<file path="config.mk">
export PLATFORM = ihp-sg13g2
export DESIGN_NAME = fetch_unit_flat
export DESIGN_NICKNAME = d
export VERILOG_FILES = /design/src/rtl/riscv_pkg.sv /design/src/rtl/fetch_unit_if.sv /design/src/rtl/next_pc_sel.sv /design/src/rtl/fetch_unit.sv /design/src/flat_wrapper.sv
export SDC_FILE = /design/constraint.sdc
export NUM_CORES = 1
export LEC_CHECK = 0
export ABC_AREA = 1
export ABC_CLOCK_PERIOD_IN_PS = 8100
export BUFFER_PORTS_ARGS = -buffer_cell sg13g2_buf_2
export CAP_MARGIN = 20
export CELL_PAD_IN_SITES_DETAIL_PLACEMENT = 1
export CELL_PAD_IN_SITES_GLOBAL_PLACEMENT = 1
export CORE_ASPECT_RATIO = 2
export CORE_UTILIZATION = 30
export DETAILED_ROUTE_END_ITERATION = 6
export GPL_TIMING_DRIVEN = 0
export PLACE_DENSITY_LB_ADDON = 0.1
export SYNTH_ARGS = -nofsm -noshare
export SYNTH_HDL_FRONTEND = slang
export SYNTH_SLANG_ARGS = --single-unit
</file>
<file path="constraint.sdc">
create_clock -name clk -period 8.1 [get_ports clk]
set_clock_uncertainty 0.1 [all_clocks]
set_input_delay 0.405 -clock clk [delete_from_list [all_inputs] [get_ports clk]]
set_output_delay 0.405 -clock clk [all_outputs]
set_load 0.01 [all_outputs]
</file>
<file path="src/rtl/riscv_pkg.sv">
// Shared RV32I core definitions: widths, reset PC, nop encoding and fetch FSM states.
package riscv_pkg;

    localparam int unsigned XLEN      = 32;
    localparam logic [31:0] RESET_PC  = 32'h0000_0000;
    localparam logic [31:0] NOP_INSTR = 32'h0000_0013;

    typedef enum logic [1:0] {
        FETCH_REQ  = 2'd0,
        FETCH_WAIT = 2'd1,
        FETCH_HOLD = 2'd2,
        FETCH_HALT = 2'd3
    } fetch_state_t;

endpackage

</file>
<file path="src/rtl/fetch_unit_if.sv">
// Instruction-memory request/response bus between the fetch stage and imem.
interface fetch_unit_if #(
    parameter int unsigned XLEN = riscv_pkg::XLEN
);
    logic            imem_req_valid;
    logic            imem_req_ready;
    logic [XLEN-1:0] imem_addr;
    logic            imem_rsp_valid;
    logic [31:0]     imem_rsp_data;

    modport master (
        output imem_req_valid,
        output imem_addr,
        input  imem_req_ready,
        input  imem_rsp_valid,
        input  imem_rsp_data
    );

    modport slave (
        input  imem_req_valid,
        input  imem_addr,
        output imem_req_ready,
        output imem_rsp_valid,
        output imem_rsp_data
    );
endinterface

</file>
<file path="src/rtl/next_pc_sel.sv">
// Next-PC priority mux (jalr > branch/jal > sequential) with misalignment detect.
module next_pc_sel #(
    parameter int unsigned XLEN = riscv_pkg::XLEN
) (
    input  logic [XLEN-1:0] PCPlus4,
    input  logic [XLEN-1:0] PCTarget,
    input  logic [XLEN-1:0] ALUResult,
    input  logic            Branch,
    input  logic            Jump,
    input  logic            jalr,
    output logic [XLEN-1:0] next_pc,
    output logic            next_misaligned
);

    // jalr clears bit 0, so only bit 1 can flag a misaligned target
    always_comb begin
        next_pc = PCPlus4;
        if (jalr) begin
            next_pc = ALUResult & ~XLEN'(1);
        end else if (Branch || Jump) begin
            next_pc = PCTarget;
        end
        next_misaligned = next_pc[1];
    end

endmodule

</file>
<file path="src/rtl/fetch_unit.sv">
// Instruction fetch stage: owns PC, fetches one instruction at a time, retires on instr_ready.
module fetch_unit #(
    parameter int unsigned     XLEN     = riscv_pkg::XLEN,
    parameter logic [XLEN-1:0] RESET_PC = XLEN'(riscv_pkg::RESET_PC)
) (
    input  logic               clk,
    input  logic               reset_n,
    fetch_unit_if.master       imem,
    output logic [31:0]        Instr,
    output logic [XLEN-1:0]    PC,
    output logic [XLEN-1:0]    PCPlus4,
    output logic               instr_valid,
    input  logic               instr_ready,
    input  logic               Branch,
    input  logic               Jump,
    input  logic               jalr,
    input  logic [XLEN-1:0]    PCTarget,
    input  logic [XLEN-1:0]    ALUResult,
    output logic               misaligned,
    output logic [31:0]        instret
);
    import riscv_pkg::*;

    localparam logic [1:0] S_REQ  = FETCH_REQ;
    localparam logic [1:0] S_WAIT = FETCH_WAIT;
    localparam logic [1:0] S_HOLD = FETCH_HOLD;
    localparam logic [1:0] S_HALT = FETCH_HALT;

    logic [1:0]      state;
    logic [1:0]      stateNext;
    logic            latchInstr;
    logic            retire;
    logic [XLEN-1:0] nextPc;
    logic            nextMisaligned;

    assign PCPlus4             = PC + XLEN'(4);
    assign imem.imem_req_valid = (state == S_REQ);
    assign imem.imem_addr      = PC;
    assign instr_valid         = (state == S_HOLD);
    assign misaligned          = (state == S_HALT);

    next_pc_sel #(
        .XLEN(XLEN)
    ) u_next_pc_sel (
        .PCPlus4        (PCPlus4),
        .PCTarget       (PCTarget),
        .ALUResult      (ALUResult),
        .Branch         (Branch),
        .Jump           (Jump),
        .jalr           (jalr),
        .next_pc        (nextPc),
        .next_misaligned(nextMisaligned)
    );

    // State register
    always_ff @(posedge clk or negedge reset_n) begin
        if (!reset_n) begin
            state <= S_REQ;
        end else begin
            state <= stateNext;
        end
    end

    // Next-state and handshake decode; responses outside WAIT are dropped
    always_comb begin
        stateNext  = state;
        latchInstr = 1'b0;
        retire     = 1'b0;
        case (state)
            S_REQ: begin
                if (imem.imem_req_ready) begin
                    stateNext = S_WAIT;
                end
            end
            S_WAIT: begin
                if (imem.imem_rsp_valid) begin
                    latchInstr = 1'b1;
                    stateNext  = S_HOLD;
                end
            end
            S_HOLD: begin
                if (instr_ready) begin
                    retire    = 1'b1;
                    stateNext = nextMisaligned ? S_HALT : S_REQ;
                end
            end
            S_HALT: begin
                stateNext = S_HALT;
            end
            default: begin
                stateNext = S_REQ;
            end
        endcase
    end

    // Instruction register
    always_ff @(posedge clk or negedge reset_n) begin
        if (!reset_n) begin
            Instr <= NOP_INSTR;
        end else if (latchInstr) begin
            Instr <= imem.imem_rsp_data;
        end
    end

    // PC and retired-instruction counter advance together on retire
    always_ff @(posedge clk or negedge reset_n) begin
        if (!reset_n) begin
            PC      <= RESET_PC;
            instret <= 32'd0;
        end else if (retire) begin
            PC      <= nextPc;
            instret <= instret + 32'd1;
        end
    end

endmodule

</file>
<file path="src/flat_wrapper.sv">
// flat-port wrapper written by rule: the top's interface ports become plain ports
module fetch_unit_flat import riscv_pkg::*;
#(
    parameter int unsigned     XLEN     = riscv_pkg::XLEN,
    parameter logic [XLEN-1:0] RESET_PC = XLEN'(riscv_pkg::RESET_PC)
)
  (clk, reset_n, Instr, PC, PCPlus4, instr_valid, instr_ready, Branch, Jump, jalr, PCTarget, ALUResult, misaligned, instret, imem_imem_req_valid, imem_imem_addr, imem_imem_req_ready, imem_imem_rsp_valid, imem_imem_rsp_data);
  fetch_unit_if #(.XLEN(XLEN)) imem_i ();
  input  logic clk;
  input  logic reset_n;
  output logic [31:0] Instr;
  output logic [XLEN-1:0] PC;
  output logic [XLEN-1:0] PCPlus4;
  output logic instr_valid;
  input  logic instr_ready;
  input  logic Branch;
  input  logic Jump;
  input  logic jalr;
  input  logic [XLEN-1:0] PCTarget;
  input  logic [XLEN-1:0] ALUResult;
  output logic misaligned;
  output logic [31:0] instret;
  output wire logic [$bits(imem_i.imem_req_valid)-1:0] imem_imem_req_valid;
  output wire logic [$bits(imem_i.imem_addr)-1:0] imem_imem_addr;
  input wire logic [$bits(imem_i.imem_req_ready)-1:0] imem_imem_req_ready;
  input wire logic [$bits(imem_i.imem_rsp_valid)-1:0] imem_imem_rsp_valid;
  input wire logic [$bits(imem_i.imem_rsp_data)-1:0] imem_imem_rsp_data;
  assign imem_imem_req_valid = imem_i.imem_req_valid;
  assign imem_imem_addr = imem_i.imem_addr;
  assign imem_i.imem_req_ready = imem_imem_req_ready;
  assign imem_i.imem_rsp_valid = imem_imem_rsp_valid;
  assign imem_i.imem_rsp_data = imem_imem_rsp_data;
  fetch_unit #(.XLEN(XLEN), .RESET_PC(RESET_PC)) u_core (.clk(clk), .reset_n(reset_n), .imem(imem_i), .Instr(Instr), .PC(PC), .PCPlus4(PCPlus4), .instr_valid(instr_valid), .instr_ready(instr_ready), .Branch(Branch), .Jump(Jump), .jalr(jalr), .PCTarget(PCTarget), .ALUResult(ALUResult), .misaligned(misaligned), .instret(instret));
endmodule
</file>
==> flow_summary.yaml, run 1 <==
routing:
  wl_metal2_um: 14400
  drc: 0
  drt-pass1-iter-count: 4
  wire_per_inst_um: 32.0
  initialDrtViolationCount: 223
  routed_via_density: 5.50
  dr_wl_metal3_um: 14700
  wl_metal4_um: 199
  wl_um: 29300
  antenna_left: 0
  dr_total_vias: 5047
placement:
  placed_area_um2: 12000
  dp_cells: 887
  gp_congestion: 0.599
  dp_worst_setup_slack_ps: 4480
  place.port_buffers: 264
  dpl.hpwl_um: 24800
sta:
  slew_viol_final: 0
  drv_fanout: 1
  rsz0062_at_grt: "false"
  tightest_slew_ps: 337
  fin_setup_tns_ps: 0
  setup_slack_ps: 4170
  layout_min_cycle_time_ps: 3930
  period_share: 0.485
  hold_violations: 0
  max_freq_mhz: 255
  relSlewSlack: 0.865
  setup_violations: 0
worst_setup_path:
  crit_arrival_ps: 3420
  crit_path_cell_trace: "nand2_2 -> nor2_2 -> nand2_2 -> nor2_2 -> nand2_2 -> nor2_2 -> nand2_2 -> nor3_2 -> nand4_1 -> nor3_2 -> nand4_1 -> nor3_2 -> nand4_1 -> nor3_2 -> nand3_1 -> nand2_1 -> nand2_1 -> buf_2"
  worst_setup_path_start_kind: "flip-flop"
  cp_data_required_time_ps: 7600
  worst-path-max-fanout: 6
  path_class: "reg -> out"
  reg2reg_depth: 19
  cp-end-kind: "primary output"
  slowest_delay_ps: 350
  worst_path_max_delay_cell: "nand4_1"
global_routing:
  overflow: 0
  grt_antenna_before_repair: 0
  grt_pass1_vias: 5669
  grt_max_degree: 17
  busiest_layer: "Metal2"
  grt_util_metal2: 0.203
  grtUsageTotal: 0.0875
  grt_pass1_wl_um: 43600
  gr-usage-metal3: 0.152
  grtUsagemetal4: 0
clocking:
  cts_setup_buffers: 0
  cts_hold_buf: 0
  cts.sinks: 98
  h-tree-depth: 4
  cts_tree: "done"
  cts_made_buffers: 17
  cts_root_buffer: "buf_8"
  cts_resized: 0
  insertion_delay_ps: 310
  clkTransAtPathRegs_ps: 30
  cts_buffer_depth: 2
outcome:
  violations: "max-fanout violations"
  status: "complete, but fails checks"
logic_synthesis:
  ys_ff_latch: 98
  syn_area_per_cell_um2: 16.0
  synth_nets: 685
  yosysUniqueCellTypes: 26
  syn_area_um2: 9320
  yosysWarnings: 1
  synth_cells: 581
  yosysSeqAreaShare: 0.515
  synth_flop_cell: "dfrbpq_1"
layout:
  layout_common_cells: "264 x buf_2, 112 x inv_1, 100 x buf_1"
  finalNetCount: 1010
  syn_to_final_growth_pct: 37.8
  final_cells: 918
  final_area_um2: 12800
  final_common_cell: "buf_2"
  drive_gt1_frac: 0.328
  n_fill_cell: 2218
  n_antenna_cell: 0
floorplanning:
  tapCellCount: 0
  fp.dieW_um: 160
  start_util: 0.305
  ioPinCount: 267
  core-area_um2: 30500
  core.rowCount: 65
  die_h_um: 284
  fp.dieArea_um2: 45400
pwr:
  p_per_area_nw_per_um2: 158
  power_mw: 2.03
  p_leak_nw: 1100
  vdd_drop_max_uv: 2500
min_path:
  hold_class: "in -> reg"
  hold_path_depth: 2
flow_run:
  drv_cap: 0
-- worst max-delay path, delay by kind of cell, from the launching register on --
family,cells,cell delay (ps)
DFF,1,270
buffers and inverters,1,100
and+or+nand+nor,17,2740
-- logic make-up (layout without fill, tap and decap cells) --
group / count (synthesis) / after routing / share of synthesized area
compound gates: 142 / 142 / 0.144
buf+inv: 158 / 495 / 0.105
flops: 98 / 98 / 0.515
xor+xnor: 43 / 43 / 0.0670
simple gates: 111 / 111 / 0.112
mux: 29 / 29 / 0.0565
-- synthesized netlist by cell type (2+ instances only) --
| library cell | n | area [um^2] |
|---|---|---|
| nor3_1 | 10 | 90.7 |
| nand2_1 | 27 | 196 |
| xnor2_1 | 40 | 581 |
| nor2b_1 | 8 | 72.6 |
| xor2_1 | 3 | 43.5 |
| a21oi_1 | 71 | 644 |
| nand4_1 | 16 | 174 |
| nand2_2 | 4 | 43.5 |
| nand2b_1 | 2 | 18.1 |
| inv_1 | 98 | 533 |
| dfrbpq_1 | 98 | 4800 |
| nor2_2 | 5 | 54.4 |
| a22oi_1 | 27 | 293 |
| mux2_1 | 29 | 526 |
| buf_1 | 58 | 421 |
| nand3_1 | 6 | 54.4 |
| o21ai_1 | 42 | 381 |
| nor3_2 | 9 | 147 |
| and2_1 | 3 | 27.2 |
| nor2_1 | 19 | 138 |
-- metrics by stage --
| stage | util | hold WS [ps] |
|---|---|---|
| final | 0.420 | 138 |
| after global routing | 0.420 | 93.1 |
| after CTS | 0.420 | 106 |
| after detailed placement | 0.393 | 194 |
| after global placement | 0.383 | 183 |
| after floorplan | - | 181 |
-- final timing paths --
check | startpoint | to | slack, ps
hold reg to reg | u_core.instret[29] | u_core.instret[29] | 200
min in group asynchronous | reset_n | u_core.PC[6] | 390
setup reg to reg | u_core.PC[2] | u_core.PC[29] | 4720
max in group asynchronous | reset_n | u_core.instret[27] | 6680
setup / recovery | u_core.PC[2] | PCPlus4[30] | 4170
hold / removal | imem_imem_rsp_data[1] | u_core.Instr[1] | 140
-- report_power, final --
| part | switching (mW) | internal [mW] |
|---|---|---|
| sequential | 0.0922 | 0.864 |
| clock | 0.156 | 0.301 |
| combinational | 0.317 | 0.301 |
| total | 0.565 | 1.47 |
-- area by class of cell --
type | instances | area, um^2 | area share
Multi-Input combinational cell | 325 | 3540 | 0.275
Buffer | 59 | 435 | 0.0339
Clock buffer | 17 | 749 | 0.0583
Timing Repair Buffer | 306 | 2700 | 0.210
Inverter | 99 | 544 | 0.0424
Clock inverter | 14 | 76.2 | 0.00593
Sequential cell | 98 | 4800 | 0.374
-- state kept, by name, summed over array words and instances, names as in the netlist --
| signal | flops |
|---|---|
| u_core.Instr | 32 |
| u_core.PC | 32 |
| u_core.instret | 32 |
| u_core.state | 2 |
-- metal layers --
layer   part of all wire  vias up
Metal5                 0        -
Metal3              0.50       32
Metal2              0.49     2384
Metal4            0.0068        0
Metal1                 -     2631
Power figures use the tool's default switching activity.
==> inputs of run 2 (changes only) <==
--- a/config.mk
+++ b/config.mk
@@ -5,8 +5,8 @@
 export SDC_FILE = /design/constraint.sdc
 export NUM_CORES = 1
 export LEC_CHECK = 0
-export ABC_AREA = 1
-export ABC_CLOCK_PERIOD_IN_PS = 8100
+export ABC_AREA = 0
+export ABC_CLOCK_PERIOD_IN_PS = 3200
 export BUFFER_PORTS_ARGS = -buffer_cell sg13g2_buf_2
 export CAP_MARGIN = 20
 export CELL_PAD_IN_SITES_DETAIL_PLACEMENT = 1
==> constraint.sdc (replaced) <==
create_clock -name clk -period 3.2 [get_ports clk]
set_clock_uncertainty 0.1 [all_clocks]
set_input_delay 0.16 -clock clk [delete_from_list [all_inputs] [get_ports clk]]
set_output_delay 0.16 -clock clk [all_outputs]
set_load 0.01 [all_outputs]
==> run 2 against run 1 <==
- the run still ends with max-fanout violations unresolved
- first-iteration DRC count increased by 55%
- critical path depth decreased by 10
- sequential share of layout area decreased by 4.2 points
- cell count increased by 8.1%
- flip-flop and latch count unchanged
- critical path type unchanged
- highest routed layer is now Metal5
==> flow_summary.yaml, run 2 <==
outcome:
  status: "complete, but fails checks"
  violations: "max-fanout violations"
sta:
  drv_fanout: 1
  layout_min_cycle_time_ps: 2460
  rsz0062_at_grt: "false"
  tightest_slew_ps: 483
  relSlewSlack: 0.807
  period_share: 0.767
  setup_violations: 0
  max_freq_mhz: 407
  hold_violations: 0
  fin_setup_tns_ps: 0
  slew_viol_final: 0
routing:
  routed_via_density: 5.97
  initialDrtViolationCount: 346
  antenna_left: 0
  drc: 0
  wire_per_inst_um: 37.3
  dr_total_vias: 5923
  drt-pass1-iter-count: 5
  wl_um: 37000
logic_synthesis:
  synth_flop_cell: "dfrbpq_1"
  synth_common_cells: "98 x dfrbpq_1, 65 x buf_1, 45 x xnor2_1"
  synth_cells: 607
  yosysSeqAreaShare: 0.472
  synth_most_common_cell: "dfrbpq_1"
  synth_nets: 711
  yosysUniqueCellTypes: 32
  syn_area_um2: 10200
  syn_area_per_cell_um2: 16.8
  synthTopCellsByArea: "dfrbpq_1 47%, xnor2_1 6.4%, mux2_1 6.2%"
  ys_ff_latch: 98
  yosysWarnings: 1
  synth_top_area_share: 0.472
  yosys.area.top_type: "dfrbpq_1"
placement:
  dp_cells: 916
  gp_congestion: 0.583
  place.port_buffers: 264
  placed_area_um2: 12900
  dpl.hpwl_um: 29400
layout:
  final_common_cell: "buf_2"
  reg_top3: "u_core.Instr: 32 flops, u_core.PC: 32 flops, u_core.instret: 32 flops"
  n_antenna_cell: 0
  finalNetCount: 1084
  syn_to_final_growth_pct: 42.1
  postLayoutCoreUtil: 0.434
  final_area_um2: 14500
  final_cells: 992
  layout_common_cells: "273 x buf_2, 110 x buf_1, 98 x dfrbpq_1"
  drive_gt1_frac: 0.306
floorplanning:
  fp.dieW_um: 165
  start_util: 0.305
  fp.dieArea_um2: 48800
  die_h_um: 295
  ioPinCount: 267
  core-area_um2: 33300
  core.rowCount: 68
  tapCellCount: 0
worst_setup_path:
  cp_data_required_time_ps: 2940
  worst_setup_path_start_kind: "flip-flop"
  path_class: "reg -> out"
  worst-path-max-fanout: 8
  cp-end-kind: "primary output"
  crit_arrival_ps: 2200
clocking:
  cts_made_buffers: 17
  cts_hold_buf: 45
  insertion_delay_ps: 300
  cts_buffer_depth: 2
  cts_root_buffer: "buf_8"
  cts_setup_buffers: 0
  cts_resized: 0
  cts_tree: "done"
  cts.sinks: 98
  clkTransAtPathRegs_ps: 30
  h-tree-depth: 4
global_routing:
  grt_max_degree: 17
  overflow: 0
  grt_pass1_wl_um: 52600
  grt_antenna_before_repair: 0
  grtUsageTotal: 0.100
  grt_pass1_vias: 6257
pwr:
  p_sw_frac: 0.291
  clkPwrFrac: 0.215
  vdd_drop_max_uv: 3360
  p_per_area_nw_per_um2: 382
  pwr-share-seq: 0.455
  p_int_mw: 3.91
  p_switching_mw: 1.60
  p_leak_nw: 1190
  power_mw: 5.51
  combinationalPowerShare: 0.331
min_path:
  hold_class: "in -> reg"
flow_run:
  drv_cap: 0
[run 2: worst max-delay path, cell delays in order (launching register included)]
cell and delay [ps]:
dfrbpq_1 200, buf_4 120, nand3_1 260, nor4_2 450
buf_8 180, buf_1 210, nand3_1 220, xnor2_1 150
buf_2 100
[run 2: per-stage QoR]
stage                     hold WS (ps)  setup WS, ps
after global placement             174          1300
after floorplan                    141          1770
final                             22.7           745
after detailed placement           177          1030
after global routing             0.207           517
after CTS                         3.13           692
[run 2: power by group through the flow]
stage	Sequential, mW	Clock [mW]	Combinational, mW
final	2.51	1.18	1.82
after global routing	2.55	1.26	1.98
after CTS	2.51	1.20	1.84
after detailed placement	2.52	0	1.79
after global placement	2.51	0	1.75
after floorplan	2.52	0	0.808
[run 2: metal layers]
metal | routed length, um | track usage
Metal2 | 19600 | 0.257
Metal3 | 16100 | 0.148
Metal4 | 1340 | 0.00500
Metal5 | 19 | 0
[run 2: path summary, 6_finish.rpt]
check,from,end,slack (ps),cells past startpoint
worst max register to register,u_core.PC[13],u_core.PC[20],1080,8
min in group asynchronous,reset_n,u_core.Instr[7],380,3
worst max-delay path,u_core.PC[13],PCPlus4[31],740,8
worst min register to register,u_core.instret[31],u_core.instret[31],190,1
worst min-delay path,ALUResult[30],u_core.PC[30],20,3
max in group asynchronous,reset_n,u_core.instret[2],1950,5
[run 2: cell families (layout without fill, tap and decap cells)]
| logic type | Yosys count | in the layout | share of synthesized area |
|---|---|---|---|
| multiplexers | 35 | 35 | 0.0624 |
| flip-flops | 98 | 98 | 0.472 |
| AO/OA/AOI/OAI | 106 | 106 | 0.106 |
| XOR/XNOR | 61 | 61 | 0.0871 |
| AND/OR/NAND/NOR | 212 | 212 | 0.195 |
| buffers and inverters | 95 | 480 | 0.0773 |
[run 2: cell type report]
cell class / instances / area, um^2
Clock buffer: 17 / 749
Multi-Input combinational cell: 414 / 4580
Buffer: 82 / 715
Inverter: 13 / 70.8
Fill cell: 2340 / 18900
Clock inverter: 14 / 76.2
Sequential cell: 98 / 4800
Timing Repair Buffer: 354 / 3460
